<file path="config.mk">
export PLATFORM = asap7
export DESIGN_NAME = prog_delay_line
export DESIGN_NICKNAME = d
export VERILOG_FILES = /design/src/rtl/prog_delay_line_pkg.sv /design/src/rtl/prog_delay_stage.sv /design/src/rtl/prog_delay_line.sv
export SDC_FILE = /design/constraint.sdc
export NUM_CORES = 1
export LEC_CHECK = 0
export BUFFER_PORTS_ARGS = -buffer_cell BUFx4_ASAP7_75t_R
export CELL_PAD_IN_SITES_DETAIL_PLACEMENT = 1
export CELL_PAD_IN_SITES_GLOBAL_PLACEMENT = 2
export CORE_ASPECT_RATIO = 0.8
export CORE_MARGIN = 1
export CORE_UTILIZATION = 40
export CORNER = BC
export DETAILED_ROUTE_END_ITERATION = 7
export PLACE_DENSITY = 0.81
export SLEW_MARGIN = 5
export SYNTH_ARGS = -nofsm -noshare
export SYNTH_HDL_FRONTEND = slang
export SYNTH_HIERARCHICAL = 1
export SYNTH_MINIMUM_KEEP_SIZE = 0
export SYNTH_SLANG_ARGS = --single-unit
</file>
<file path="constraint.sdc">
# times in ps, capacitances in fF
create_clock -name clk -period 560 [get_ports clk]
set_clock_uncertainty 10 [all_clocks]
set_input_delay 84 -clock clk [delete_from_list [all_inputs] [get_ports clk]]
set_output_delay 84 -clock clk [all_outputs]
set_load 2 [all_outputs]
</file>
<file path="src/rtl/prog_delay_line_pkg.sv">
// Shared types, limits and helpers for the programmable delay line.
package prog_delay_line_pkg;

  localparam int DW_MAX        = 32;
  localparam int MAX_DEPTH_MAX = 16;

  typedef enum logic {
    RUN   = 1'b0,
    DRAIN = 1'b1
  } state_e;

  // Map a requested depth into the legal range 1..max_depth.
  function automatic int unsigned clamp_depth(input int unsigned sel,
                                              input int unsigned max_depth);
    if (sel == 0) return 1;
    if (sel > max_depth) return max_depth;
    return sel;
  endfunction

endpackage

</file>
<file path="src/rtl/prog_delay_stage.sv">
// One delay-line register stage: data, valid and (with PROG_DELAY_LINE_PARITY_EN) a parity bit.
// clear_i drops the valid bit only; load_i captures the upstream stage.
module prog_delay_stage #(
  parameter int DW = 8
) (
  input  logic          clk,
  input  logic          rst_n,
  input  logic          load_i,
  input  logic          clear_i,
  input  logic          valid_i,
  input  logic [DW-1:0] data_i,
`ifdef PROG_DELAY_LINE_PARITY_EN
  input  logic          par_i,
  output logic          par_o,
`endif
  output logic          valid_o,
  output logic [DW-1:0] data_o
);

  logic          valid_q, valid_d;
  logic [DW-1:0] data_q, data_d;
`ifdef PROG_DELAY_LINE_PARITY_EN
  logic          par_q, par_d;
`endif

  always_comb begin
    valid_d = valid_q;
    data_d  = data_q;
`ifdef PROG_DELAY_LINE_PARITY_EN
    par_d   = par_q;
`endif
    if (clear_i) begin
      valid_d = 1'b0;
    end else if (load_i) begin
      valid_d = valid_i;
      data_d  = data_i;
`ifdef PROG_DELAY_LINE_PARITY_EN
      par_d   = par_i;
`endif
    end
  end

  // NOTE: reset is sampled on the clock edge and every register uses <= so all stages update together.
  always_ff @(posedge clk) begin
    if (!rst_n) begin
      valid_q <= 1'b0;
      data_q  <= '0;
`ifdef PROG_DELAY_LINE_PARITY_EN
      par_q   <= 1'b0;
`endif
    end else begin
      valid_q <= valid_d;
      data_q  <= data_d;
`ifdef PROG_DELAY_LINE_PARITY_EN
      par_q   <= par_d;
`endif
    end
  end

  assign valid_o = valid_q;
  assign data_o  = data_q;
`ifdef PROG_DELAY_LINE_PARITY_EN
  assign par_o   = par_q;
`endif

endmodule

</file>
<file path="src/rtl/prog_delay_line.sv">
// Programmable shift-register delay line with drain-before-depth-change, stall, flush and occupancy.
// Optional stage parity and parity_err output are enabled by PROG_DELAY_LINE_PARITY_EN.
module prog_delay_line
  import prog_delay_line_pkg::*;
#(
  parameter  int DW        = 8,
  parameter  int MAX_DEPTH = 8,
  parameter  int DEPTH_RST = 2,
  localparam int DEPTH_W   = $clog2(MAX_DEPTH + 1)
) (
  input  logic               clk,
  input  logic               rst_n,
  input  logic               en,
  input  logic               flush,
  input  logic               in_valid,
  output logic               in_ready,
  input  logic [DW-1:0]      in_data,
  input  logic [DEPTH_W-1:0] depth_sel,
  output logic               out_valid,
  output logic [DW-1:0]      out_data,
  output logic [DEPTH_W-1:0] cur_depth,
  output logic [DEPTH_W-1:0] occupancy
`ifdef PROG_DELAY_LINE_PARITY_EN
  ,
  output logic               parity_err
`endif
);

  if (DW < 1 || DW > DW_MAX) begin : g_bad_dw
    $error("prog_delay_line: DW out of range");
  end
  if (MAX_DEPTH < 2 || MAX_DEPTH > MAX_DEPTH_MAX) begin : g_bad_depth
    $error("prog_delay_line: MAX_DEPTH out of range");
  end
  if (DEPTH_RST < 1 || DEPTH_RST > MAX_DEPTH) begin : g_bad_rst
    $error("prog_delay_line: DEPTH_RST out of range");
  end

  state_e             state_q, state_d;
  logic [DEPTH_W-1:0] cur_depth_q, cur_depth_d;
  logic [DEPTH_W-1:0] occ_q, occ_d;

  logic               st_valid [MAX_DEPTH];
  logic [DW-1:0]      st_data  [MAX_DEPTH];
`ifdef PROG_DELAY_LINE_PARITY_EN
  logic               st_par   [MAX_DEPTH];
  logic               out_par;
`endif

  logic [DEPTH_W-1:0] depth_clamped;
  logic [DEPTH_W-1:0] out_idx;
  logic               depth_match;
  logic               accept;
  logic               shift;

  assign depth_clamped = DEPTH_W'(clamp_depth(32'(depth_sel), MAX_DEPTH));
  assign depth_match   = (depth_clamped == cur_depth_q);
  assign in_ready      = rst_n && (state_q == RUN) && !flush && depth_match;
  assign accept        = in_valid & in_ready & en;
  assign shift         = en & ~flush;
  assign out_idx       = cur_depth_q - DEPTH_W'(1);

  for (genvar i = 0; i < MAX_DEPTH; i++) begin : g_stage
    logic          v_in;
    logic [DW-1:0] d_in;
`ifdef PROG_DELAY_LINE_PARITY_EN
    logic          p_in;
`endif
    if (i == 0) begin : g_head
      assign v_in = accept;
      assign d_in = in_data;
`ifdef PROG_DELAY_LINE_PARITY_EN
      assign p_in = ^in_data;
`endif
    end else begin : g_tail
      // Words leaving the active window lose their valid bit, so a later depth
      // increase can never resurrect them as duplicates.
      assign v_in = st_valid[i-1] & (DEPTH_W'(i) < cur_depth_q);
      assign d_in = st_data[i-1];
`ifdef PROG_DELAY_LINE_PARITY_EN
      assign p_in = st_par[i-1];
`endif
    end

    prog_delay_stage #(.DW(DW)) u_stage (
      .clk     (clk),
      .rst_n   (rst_n),
      .load_i  (shift),
      .clear_i (flush),
      .valid_i (v_in),
      .data_i  (d_in),
`ifdef PROG_DELAY_LINE_PARITY_EN
      .par_i   (p_in),
      .par_o   (st_par[i]),
`endif
      .valid_o (st_valid[i]),
      .data_o  (st_data[i])
    );
  end

  // NOTE: every output of a combinational block gets a default first, so no path infers a latch.
  always_comb begin
    out_valid = 1'b0;
    out_data  = '0;
`ifdef PROG_DELAY_LINE_PARITY_EN
    out_par   = 1'b0;
`endif
    for (int i = 0; i < MAX_DEPTH; i++) begin
      if (DEPTH_W'(i) == out_idx) begin
        out_valid = st_valid[i];
        out_data  = st_data[i];
`ifdef PROG_DELAY_LINE_PARITY_EN
        out_par   = st_par[i];
`endif
      end
    end
  end

  always_comb begin
    occ_d       = occ_q;
    state_d     = state_q;
    cur_depth_d = cur_depth_q;
    if (flush) begin
      occ_d       = '0;
      state_d     = RUN;
      cur_depth_d = depth_clamped;
    end else begin
      if (en) begin
        if (accept && !out_valid)      occ_d = occ_q + DEPTH_W'(1);
        else if (!accept && out_valid) occ_d = occ_q - DEPTH_W'(1);
      end
      case (state_q)
        RUN: begin
          if (!depth_match) begin
            if (occ_q != '0) state_d     = DRAIN;
            else             cur_depth_d = depth_clamped;
          end
        end
        DRAIN: begin
          if (occ_q == '0) begin
            state_d     = RUN;
            cur_depth_d = depth_clamped;
          end
        end
        default: state_d = RUN;
      endcase
    end
  end

  always_ff @(posedge clk) begin
    if (!rst_n) begin
      state_q     <= RUN;
      cur_depth_q <= DEPTH_W'(DEPTH_RST);
      occ_q       <= '0;
    end else begin
      state_q     <= state_d;
      cur_depth_q <= cur_depth_d;
      occ_q       <= occ_d;
    end
  end

  assign cur_depth = cur_depth_q;
  assign occupancy = occ_q;
`ifdef PROG_DELAY_LINE_PARITY_EN
  assign parity_err = out_valid & ((^out_data) != out_par);
`endif

endmodule

</file>
==> results of run 1 <==
==> Yosys cell counts (6+ instances only) <==
| library cell | number |
|---|---|
| INVx2_ASAP7_75t_R | 18 |
| AO21x1_ASAP7_75t_R | 28 |
| AND4x1_ASAP7_75t_R | 6 |
| AO222x2_ASAP7_75t_R | 9 |
| AND3x1_ASAP7_75t_R | 24 |
| OR3x1_ASAP7_75t_R | 66 |
| OR4x1_ASAP7_75t_R | 7 |
| DFFHQNx1_ASAP7_75t_R | 81 |
| BUFx6f_ASAP7_75t_R | 8 |
| INVx1_ASAP7_75t_R | 81 |
| AO22x1_ASAP7_75t_R | 14 |
| AND2x4_ASAP7_75t_R | 8 |
| INVx3_ASAP7_75t_R | 9 |
| AND2x2_ASAP7_75t_R | 28 |
| OA211x2_ASAP7_75t_R | 71 |
| NAND2x1_ASAP7_75t_R | 8 |
==> where the power goes <==
| group | leakage (nW) | total [W] | switching (W) | internal (W) |
|---|---|---|---|---|
| Clock | 1.97 | 0.000181 | 0.0000791 | 0.000102 |
| Combinational | 31.7 | 0.0000656 | 0.0000358 | 0.0000297 |
| Sequential | 13.2 | 0.000233 | 0.00000558 | 0.000228 |
| Total | 46.9 | 0.000480 | 0.000120 | 0.000359 |
==> kinds of logic (layout without fill, tap and decap cells) <==
logic type	Yosys count	count (layout)	synth area share [%]
compound gates	137	137	25.8
xor+xnor	1	1	0.282
fa+ha+maj	1	1	0.329
flops	81	81	38.1
buf+inv	124	158	11.7
simple gates	158	158	23.9
==> final cells by class <==
type,count,area share [%]
sequential,81,34.7
multi-input combinational,297,45.7
clock inverter,2,0.214
inverter,108,7.71
timing repair buffer,34,5.10
clock buffer,14,3.13
tap,80,3.43
==> routing by layer <==
metal / GRT usage [%] / vias to the layer above / routed length (um)
M1: - / 1826 / -
M5: 1.79 / 0 / 18
M4: 3.14 / 21 / 121
M6: 0 / 0 / 0
M7: 0 / - / 0
M3: 15.4 / 228 / 646
M2: 22.1 / 2523 / 662
==> stage by stage <==
stage | area (sq um) | power (W)
global placement | 65.8 | 0.000307
finish | 68.1 | 0.000480
global route | 68.1 | 0.000493
CTS | 68.1 | 0.000483
floorplan | 62.0 | 0.000292
detailed placement | 65.8 | 0.000307
==> flip-flops by register name, indices dropped and copies added (netlist names) <==
signal and count:
cur_depth 4, g_stage.u_stage/data_o 64, g_stage.u_stage/valid_o 8, occupancy 4, state_q 1
==> path summary, 6_finish.rpt <==
| kind | cells after the start | start | slack, ps | to |
|---|---|---|---|---|
| max reg2reg | 10 | cur_depth[0]$_SDFFE_PN0P_ | 213 | occupancy[2]$_SDFFE_PP0P_ |
| min | 2 | g_stage[7].u_stage/data_o[1]$_SDFFE_PN0P_ | 42 | g_stage[7].u_stage/data_o[1]$_SDFFE_PN0P_ |
| max | 5 | cur_depth[0]$_SDFFE_PN0P_ | 159 | out_valid |
| min reg2reg | 2 | g_stage[7].u_stage/data_o[1]$_SDFFE_PN0P_ | 42 | g_stage[7].u_stage/data_o[1]$_SDFFE_PN0P_ |
==> worst register-to-register path: stages (launching register included) <==
cell	delay, ps
DFFHQNx1_ASAP7_75t_R	87
INVx3_ASAP7_75t_R	29
AND4x1_ASAP7_75t_R	36
AO222x2_ASAP7_75t_R	36
OR3x1_ASAP7_75t_R	38
NOR2x2_ASAP7_75t_R	19
FAx1_ASAP7_75t_R	20
INVx1_ASAP7_75t_R	10
AND4x1_ASAP7_75t_R	25
OR3x1_ASAP7_75t_R	14
AND3x1_ASAP7_75t_R	17
==> reports/summary.md, run 1 <==
For the antenna diode instance count, the log shows 0. Synthesis inferred 81 register bits. For the number of setup violations in the final report, the log shows 0.

Of all flip-flops after synthesis, the portion carrying an async set or reset was 0%. In the final layout, the multi-input gates occupy 31.1 sq um. TritonCTS built the clock tree. Kind of cell with the highest combined delay on the critical path: flip-flops. The die is 15.9 um wide.

The max-capacitance violation count came out at 0. The run gives 45.4% as the final core utilization. Traced cell by cell, the critical path runs through INVx3, AND4x1, AO222x2, OR3x1, BUFx4.

The mean instance size in the synthesized netlist is 0.123 sq um. The clock passes through at most 2 buffers. After detailed routing, the number of vias per cell comes to 7.46.

The number of nets in the final layout is 549, and the final critical delay including setup and external delays is 401 ps. The pin count of the biggest net entering global routing is 87. In the final layout, flip-flops and latches occupy 23.6 sq um.

The final hold violation count is 0, and the routed wire length is 1450 um. The buffers plus inverters on the worst setup path was 2; the required time at the endpoint of the critical path was 466 ps. Worst-path cell with the longest stage delay: DFFHQNx1_ASAP7_75t_R. Counting every sink on the clock net gives 81. The initial cell density of the core is 41.4%, and the proportion of layout cells with a drive suffix above 1 is 37.7%. The number of distinct standard cells referenced by the synthesized netlist is 34. Setup repair after global routing left no endpoint under its margin. The sum of negative setup slack was 0 ps; the leakage power was 46.9 nW. The run gives 2.49 GHz as the peak clock frequency supported by timing. Filler cell count: 989. The share of the clock period used by the worst path after layout came out at 71.7%. The core area is 150 sq um.

Actual transition at the worst max-transition pin: 167 ps. The H-tree was split into 3 levels. The tools report the final count of pins violating max slew as 0. Before antenna repair, the detailed router went through 4 iterations. The logs give 1020 um for the final HPWL from detailed placement and 0 for the setup fix buffers added after clock tree synthesis. In this run the count of I/O pins placed on the die edge is 35.

Final global-route overflow total: 0. The biggest area contributor in the post-synthesis netlist is DFFHQNx1_ASAP7_75t_R. Layout overhead on the synthesized area: 9.83%. The total routing usage reported by global routing is 8.61%. Post-synthesis instance area: 62.0 sq um.

The run gives 600 as the total placed cells including tap cells. The number of hold buffers added after CTS was 0. Kind of critical path: flop to primary output. The number of nets in the synthesized netlist is 520.

By area the synthesized netlist is led by DFFHQNx1_ASAP7_75t_R, OA211x2_ASAP7_75t_R, OR3x1_ASAP7_75t_R. After layout, the worst setup slack is 159 ps. For this run, the number of Yosys warnings is 40. STA puts the critical path data arrival time at 307 ps. Highest ir drop seen on vdd: 0.00221 V.

Measured against its own limit, the worst slew margin works out to 47.7%. The first global-routing pass estimated 2260 um of wire. In the layout the commonest cells are INVx1_ASAP7_75t_R, DFFHQNx1_ASAP7_75t_R, OA211x2_ASAP7_75t_R. Routability-driven placement finished with a final weighted congestion of 0.582. The cell count after synthesis came out at 502. The chip height is 13.1 um. DRC violations left: 0. The first routing iteration left 198 violations. The portion of the post-synthesis area used by sequential elements is 38.1%. The most instantiated flip-flop cell in the synthesis netlist was DFFHQNx1_ASAP7_75t_R. The flow ran to the end, and the final reports show no timing, DRC or antenna violations.

Routed via count: 4,598. The tools report the element type at the critical path end as a primary output. The tools report the number of routed nets with antenna violations as 0. Before CTS, the worst setup slack after placement is 188 ps. In this run the core area contains 40 standard-cell rows. Class of the tightest hold or removal check: flop to flop.

Counting the buffers created by CTS gives 9. The floorplan step defined a die boundary enclosing 209 sq um. The final routed wire length divided by cell count works out to 2.35 um.

The run gives 0 as the number of cells upsized or downsized after cts. The clock transition time at the flip-flop clock pins of the worst setup and hold paths works out to 18 ps. The finished layout holds 616 standard cells, fillers aside. The number of I/O port buffers is 34, and the worst-path maximum fanout is 20. The power density normalized to cell area came out at 7050 nW/um^2. The number of global-route vias before repair is 4,276. Final hold slack: 41.9 ps. For the worst-skew pair, the clock arrives at the later sink with an insertion delay of 49 ps.

After synthesis, the largest area contributor takes up 38.1% of total cell area. The cell at the root of the clock tree is BUFx4_ASAP7_75t_R. The tools report the type of element launching the critical path as a flop. For this run, the slowest stage of the critical path takes 87 ps.
(Power assumes the default switching activity.)
==> inputs of run 2 (changes only) <==
--- a/config.mk
+++ b/config.mk
@@ -10,10 +10,10 @@
 export CELL_PAD_IN_SITES_GLOBAL_PLACEMENT = 2
 export CORE_ASPECT_RATIO = 0.8
 export CORE_MARGIN = 1
-export CORE_UTILIZATION = 40
+export CORE_UTILIZATION = 36
 export CORNER = BC
 export DETAILED_ROUTE_END_ITERATION = 7
-export PLACE_DENSITY = 0.81
+export PLACE_DENSITY = 0.77
 export SLEW_MARGIN = 5
 export SYNTH_ARGS = -nofsm -noshare
 export SYNTH_HDL_FRONTEND = slang
==> constraint.sdc (replaced) <==
# times in ps, capacitances in fF
create_clock -name clk -period 365 [get_ports clk]
set_clock_uncertainty 10 [all_clocks]
set_input_delay 54.75 -clock clk [delete_from_list [all_inputs] [get_ports clk]]
set_output_delay 54.75 -clock clk [all_outputs]
set_load 2 [all_outputs]
==> run 2 against run 1 <==
Setup slack got worse by 140 ps. Sequential share of layout area decreased by 0.052 points. Global-route usage fell by 0.57 points. Flip-flop and latch count unchanged. First-iteration DRC count is 45% lower. Largest cell class unchanged. Largest power group unchanged. Highest routed layer unchanged.
==> reports/summary.md, run 2 (same netlist as run 1, synthesis figures left out) <==
The worst setup timing slack at the placement stage came out at 41.8 ps (-147 ps). The run gives 43 (+7.5%) as the number of placement rows. The filler cell count is 1,061 (+7.3%), and the final global-route overflow total is 0 (unchanged). The number of sinks on the clock net was 81 (unchanged). Peak clock frequency supported by timing: 2.87 GHz. The chip height is 13.7 um (+4.6%). The highest ir drop seen on vdd is 0.00305 V (+38%), and the proportion of layout cells with a drive suffix above 1 is 38.1% (+0.46 points).

Setup repair after global routing left no endpoint under its margin. In the finished design, the share of the clock period the worst path needs comes to 95.6%. The layout overhead on the synthesized area was 10.0%; the total routing usage reported by global routing was 8.05% (-0.57 points).

The flip-flop count of the largest register after layout is 64 (unchanged), and the initial cell density of the core is 36.5% (-4.9 points). The clock buffer count from CTS is 9 (unchanged), and the iteration-0 DRC count of the detailed router is 108 (-45%). The logs give 554 (+0.91%) for the number of nets in the final layout and 23.6 sq um (unchanged) for the area used by sequential logic in the layout. The worst-path maximum fanout is 12 (-40%).

The run gives 49 ps (-164 ps) as the setup slack of the worst register-to-register path. The number of buffers on the longest clock path was 2 (unchanged). The logs give 48 ps (about the same) for the worst-skew pair later-pin latency and 1080 um (+5.7%) for the final HPWL from detailed placement.

The number of cells upsized or downsized after cts came out at 0 (unchanged). For the sum of negative setup slack, the log shows 0 ps (unchanged). The path depth of the worst reg2reg path works out to 10 (unchanged). The run gives 21.3 ps (-20.6 ps) as the final hold slack. The critical path in this run is classified as flop to primary output. The delay of the slowest critical-path stage was 69 ps (-18 ps); the leakage power was 46.7 nW (-0.40%).

The power density normalized to cell area is 10,100 nW/um^2 (+44%), and the antenna diode instance count is 0 (unchanged). For hold timing, the worst endpoint is cur_depth[2]$_SDFFE_PN0P_. The tools report the required time at the endpoint of the critical path as 300 ps (-166 ps).

The logs give 170 sq um (+13%) for the core area and 35 (unchanged) for the I/O pin count. The startpoint identified for the worst register-to-register timing path is cur_depth[2]$_SDFFE_PN0P_. The run gives 284 ps (-23 ps) as the arrival time of the worst setup path. The flow ran to the end, and the final reports show no timing, DRC or antenna violations.

Number of setup violations in the final report: 0 (unchanged). The number of routed nets with antenna violations is 0 (unchanged). The library cells used most frequently in the layout, excluding fill and tap cells, are INVx1_ASAP7_75t_R, DFFHQNx1_ASAP7_75t_R, OA211x2_ASAP7_75t_R.

The first-pass GRT wire length was 2320 um (+2.7%); the final hold violation count was 0 (unchanged). The overall die area was 229 sq um (+9.5%). For the DRC violations left, the log shows 0 (unchanged). The endpoint identified for the worst register-to-register timing path is occupancy[2]$_SDFFE_PP0P_. For the worst-case headroom to the max-slew limit, the log shows 33.5% (-14 points). The final routed wire length divided by cell count was 2.43 um (+3.4%); the routed via count was 4,730 (+2.9%). The element type at the critical path end was a primary output.

The number of global-route vias before repair came out at 4,259 (-0.40%). The logs give 1520 um (+5.0%) for the routed wire length and 3 (unchanged) for the deepest level of the CTS H-tree. The actual transition at the worst max-transition pin was 213 ps (+45.5 ps). For this design, the slowest cell found on the critical path is DFFHQNx1_ASAP7_75t_R. The tools report the max-capacitance violation count as 0 (unchanged). The hold-critical path depth is 3 (+1).

The clock transition time at the flip-flop clock pins of the worst setup and hold paths is 18 ps (about the same). The class of the tightest hold or removal check is input pin to flop. Clock tree synthesis selected as its root buffer the cell BUFx4_ASAP7_75t_R. The die boundary width was 16.7 um (+4.7%). The via density per instance came out at 7.56 (+1.2%). Type of element launching the critical path: a flop. The post-layout worst setup margin came out at 16.0 ps (-143 ps). Hold path startpoint: depth_sel[3].

The run gives 0.572 (-1.7%) as the routability congestion estimate from global placement. The pin count of the biggest net entering global routing came out at 86 (-1.1%). The logs give 0 (unchanged) for the setup fix buffers added after clock tree synthesis and 31.1 sq um (unchanged) for the multi-input gate area in the final layout. The final count of pins violating max slew is 0 (unchanged), and the first-pass iteration count of the detailed router is 4 (unchanged).

Traced cell by cell, the critical path runs through INVx2, AND3x1, AND2x2, AO222x2, OR4x1, BUFx4. The cts-stage hold buffer count was 0 (unchanged); the final critical delay including setup and external delays was 349 ps. TritonCTS built the clock tree.

The number of I/O port buffers was 34 (unchanged).
[run 2: metal layers]
metal	wire, um	part of all wire (%)	vias to the layer above	GRT usage (%)
M5	28	1.8	0	1.87
M1	-	-	1835	-
M6	0	0	0	0
M2	727	48	2668	20.8
M7	0	0	-	0
M4	95	6.2	23	2.21
M3	672	44	204	14.5
[run 2: worst max path at each step]
stage                                 to  slack, ps  cells past startpoint                       from
5_1_grt                      out_data[4]          4                      6  cur_depth[2]$_SDFFE_PN0P_
3_3_place_gp   occupancy[2]$_SDFFE_PP0P_         48                     11               depth_sel[3]
6_report                     out_data[4]         16                      6  cur_depth[2]$_SDFFE_PN0P_
4_1_cts                      out_data[3]         16                      6  cur_depth[2]$_SDFFE_PN0P_
2_1_floorplan  occupancy[2]$_SDFFE_PP0P_         78                     10               depth_sel[3]
3_5_place_dp   occupancy[2]$_SDFFE_PP0P_         42                     11               depth_sel[3]
[run 2: layout make-up]
type                    instances  area share (%)
multi-input cells             297            45.7
flip-flops and latches         81            34.6
inverters                     108            7.70
repair buffers                 39            5.73
well taps                      86            3.68
clock buffers                  14            2.48
clock inverters                 1           0.107
[run 2: where the power goes]
group          switching, W  leakage [nW]  internal [W]
Sequential       0.00000631          13.2      0.000350
Combinational     0.0000582          32.1     0.0000479
Clock              0.000115          1.41      0.000114
Total              0.000180          46.7      0.000511
[run 2: per-stage QoR]
step / utilization, % / power [W] / instances / area [sq um]
after global placement: 39.1 / 0.000473 / 611 / 66.4
after detailed placement: 39.1 / 0.000474 / 611 / 66.4
after floorplan: - / 0.000448 / 502 / 62.0
final: 40.1 / 0.000691 / 626 / 68.2
after CTS: 40.1 / 0.000694 / 626 / 68.2
after global routing: 40.1 / 0.000707 / 626 / 68.2
[run 2: critical path: cells and delay by family (launching register included)]
family	cells	cell delay (ps)
AOI/OAI and AO/OA	1	31
and+or+nand+nor	3	89
buffers and inverters	2	44
DFF	1	69
==> inputs of run 3 (changes only) <==
--- a/config.mk
+++ b/config.mk
@@ -13,7 +13,7 @@
 export CORE_UTILIZATION = 36
 export CORNER = BC
 export DETAILED_ROUTE_END_ITERATION = 7
-export PLACE_DENSITY = 0.77
+export PLACE_DENSITY = 0.76
 export SLEW_MARGIN = 5
 export SYNTH_ARGS = -nofsm -noshare
 export SYNTH_HDL_FRONTEND = slang
==> run 3 against run 2 <==
Count of clock-buffer cells in the layout up 1. Sequential share of layout area about the same. Flip-flop and latch count unchanged. Clock power barely moved. Utilization is essentially flat.
==> reports/summary.md, run 3 (same netlist as run 1, synthesis figures left out) <==
The flow ran to the end, and the final reports show no timing, DRC or antenna violations. The multi-input gate area in the final layout is 31.1 sq um (unchanged), and the final global-route overflow total is 0 (unchanged). The die boundary width was 16.7 um (unchanged). The logs give 2.86 GHz (about the same) for the peak clock frequency supported by timing and 0 (unchanged) for the DRC violations left.

The run gives 9 (unchanged) as the clock buffer count from CTS. The worst setup timing slack at the placement stage was 43.3 ps (+1.51 ps). The top cell types in the final layout, fill and taps aside, are INVx1_ASAP7_75t_R, DFFHQNx1_ASAP7_75t_R, OA211x2_ASAP7_75t_R.

For the max-capacitance violation count, the log shows 0 (unchanged). Total routing usage reported by global routing: 8.08% (+0.031 points). The final HPWL from detailed placement came out at 1070 um (-0.77%).

The final instance area was 68.2 sq um (about the same); the number of cells upsized or downsized after cts was 0 (unchanged). The post-placement cell area came out at 66.4 sq um (unchanged). Chip height: 13.7 um (unchanged).

TritonCTS built the clock tree. STA classifies the critical path startpoint as a flop. The actual transition at the worst max-transition pin is 224 ps (+10.8 ps), and the overall die area is 229 sq um (unchanged). Class of the tightest hold or removal check: input pin to flop. The clock transition time at the flip-flop clock pins of the worst setup and hold paths was 17 ps (about the same). Setup repair after global routing left no endpoint under its margin. The hold path startpoint was depth_sel[3].

The buffers plus inverters on the worst setup path is 2 (unchanged), and the highest ir drop seen on vdd is 0.00271 V (-11%). Worst-case headroom to the max-slew limit: 30.1% (-3.4 points). The worst-skew pair later-pin latency is 49 ps (about the same), and the leakage power is 46.7 nW (unchanged). The largest individual stage delay along the critical path comes from the cell DFFHQNx1_ASAP7_75t_R.

The number of routed nets with antenna violations came out at 0 (unchanged). The logs give 170 sq um (unchanged) for the core area and 3 (unchanged) for the deepest level of the CTS H-tree. The final count of pins violating max slew was 0 (unchanged); the routed via count was 4,697 (-0.70%). The delay of the slowest critical-path stage is 70 ps (about the same). The number of sinks on the clock net came out at 81 (unchanged). The path depth of the worst reg2reg path is 10 (unchanged), and the arrival time of the worst setup path is 284 ps (about the same). The number of gates on the worst path with buffers counted was 6 (unchanged); the proportion of layout cells with a drive suffix above 1 was 38.3% (+0.11 points). Final critical delay including setup and external delays: 349 ps (+0.0309 ps).

Via density per instance: 7.49 (-0.86%). Iteration-0 DRC count of the detailed router: 125 (+16%). The run gives 2 (unchanged) as the number of buffers on the longest clock path. For the routability congestion estimate from global placement, the log shows 0.561 (-1.9%). The layout overhead on the synthesized area was 10.0% (about the same).

STA classifies the critical path endpoint as a primary output. The run gives 43 (unchanged) as the number of placement rows. The sum of negative setup slack is 0 ps (unchanged), and the antenna diode instance count is 0 (unchanged). The power density normalized to cell area was 10,200 nW/um^2 (+0.31%); the post-layout worst setup margin was 15.9 ps (-0.0309 ps).

Filler cell count: 1,068 (+0.66%). The non-filler instance count after layout is 627 (+0.16%). Kind of critical path: flop to primary output. The area used by sequential logic in the layout is 23.6 sq um (unchanged), and the number of setup violations in the final report is 0 (unchanged). The launching element of the worst setup path was cur_depth[2]$_SDFFE_PN0P_.

The flip-flop count of the largest register after layout was 64 (unchanged); the setup fix buffers added after clock tree synthesis was 0 (unchanged). The beginning of the worst register-to-register path is cur_depth[2]$_SDFFE_PN0P_. The share of the clock period used by the worst path after layout was 95.6% (about the same); the first-pass GRT wire length was 2330 um (+0.39%). The hold-critical path depth is 3 (unchanged). Walking the worst path, the cells encountered are INVx2, AND3x1, AND2x2, AO222x2, OR4x1, BUFx4. Routed wire length: 1530 um (+0.53%). The most critical setup path has its endpoint at out_data[4].

The run gives 4 (unchanged) as the first-pass iteration count of the detailed router. Final hold violation count: 0 (unchanged). The number of I/O port buffers works out to 34 (unchanged). The logs give 0 (unchanged) for the cts-stage hold buffer count and 611 (unchanged) for the total placed cells including tap cells. The run gives 554 (unchanged) as the number of nets in the final layout. I/O pin count: 35 (unchanged). In this run the clock root is driven by a BUFx4_ASAP7_75t_R. The required time at the endpoint of the critical path was 300 ps (about the same). The pin count of the biggest net entering global routing came out at 86 (unchanged). The endpoint identified for the worst register-to-register timing path is occupancy[2]$_SDFFE_PP0P_.

For the setup slack of the worst register-to-register path, the log shows 50 ps (about the same). The kind of cell with the highest combined delay on the critical path was simple AND/OR/NAND/NOR gates. The initial cell density of the core was 36.5% (unchanged); the final routed wire length divided by cell count was 2.44 um (+0.37%). The worst-path maximum fanout was 12 (unchanged); the number of global-route vias before repair was 4,257 (-0.047%).
==> run 3: cell types whose count changed in the layout (fill, tap and decap cells not counted), sizes merged <==
cell / before / now
BUF: 53 / 54
==> run 3: layout make-up <==
type | instances | area share (%)
timing repair buffer | 39 | 5.73
multi-input combinational | 297 | 45.7
clock buffer | 15 | 2.52
tap | 86 | 3.68
clock inverter | 1 | 0.107
inverter | 108 | 7.69
sequential | 81 | 34.6
==> run 3: metrics by stage <==
step	hold slack (ps)	power (W)	util (%)
floorplan	40.1	0.000448	-
global placement	41.4	0.000473	39.1
detailed placement	41.9	0.000474	39.1
CTS	19.0	0.000696	40.2
global route	18.4	0.000710	40.2
finish	21.6	0.000694	40.2
==> run 3: worst min-delay path by stage <==
stage | endpoint | slack (ps)
final | cur_depth[2]$_SDFFE_PN0P_ | 22
after global routing | cur_depth[2]$_SDFFE_PN0P_ | 18
after CTS | cur_depth[2]$_SDFFE_PN0P_ | 19
after detailed placement | g_stage[7].u_stage/data_o[6]$_SDFFE_PN0P_ | 42
after global placement | g_stage[7].u_stage/data_o[6]$_SDFFE_PN0P_ | 41
after floorplan | g_stage[7].u_stage/data_o[1]$_SDFFE_PN0P_ | 40
==> run 3: worst reg2reg max path, stage by stage (launching register included) <==
cell,delay [ps]
DFFHQNx1_ASAP7_75t_R,70
INVx2_ASAP7_75t_R,26
AND3x1_ASAP7_75t_R,31
AO22x1_ASAP7_75t_R,27
OR3x1_ASAP7_75t_R,39
NOR2x2_ASAP7_75t_R,18
FAx1_ASAP7_75t_R,20
INVx1_ASAP7_75t_R,11
AND4x1_ASAP7_75t_R,26
OR3x1_ASAP7_75t_R,14
AND3x1_ASAP7_75t_R,18
==> run 3: routing by layer <==
| layer | wire length, um | global-route usage (%) |
|---|---|---|
| M3 | 676 | 14.4 |
| M4 | 138 | 3.07 |
| M2 | 696 | 20.7 |
| M5 | 19 | 1.40 |
| M7 | 0 | 0 |
| M6 | 0 | 0 |
==> run 3: report_power, final <==
part           internal, W  total, W  switching (W)  leakage, nW
sequential        0.000349  0.000356     0.00000629         13.2
clock             0.000114  0.000231       0.000117         1.41
combinational    0.0000479  0.000106      0.0000583         32.1
total             0.000511  0.000694       0.000182         46.7
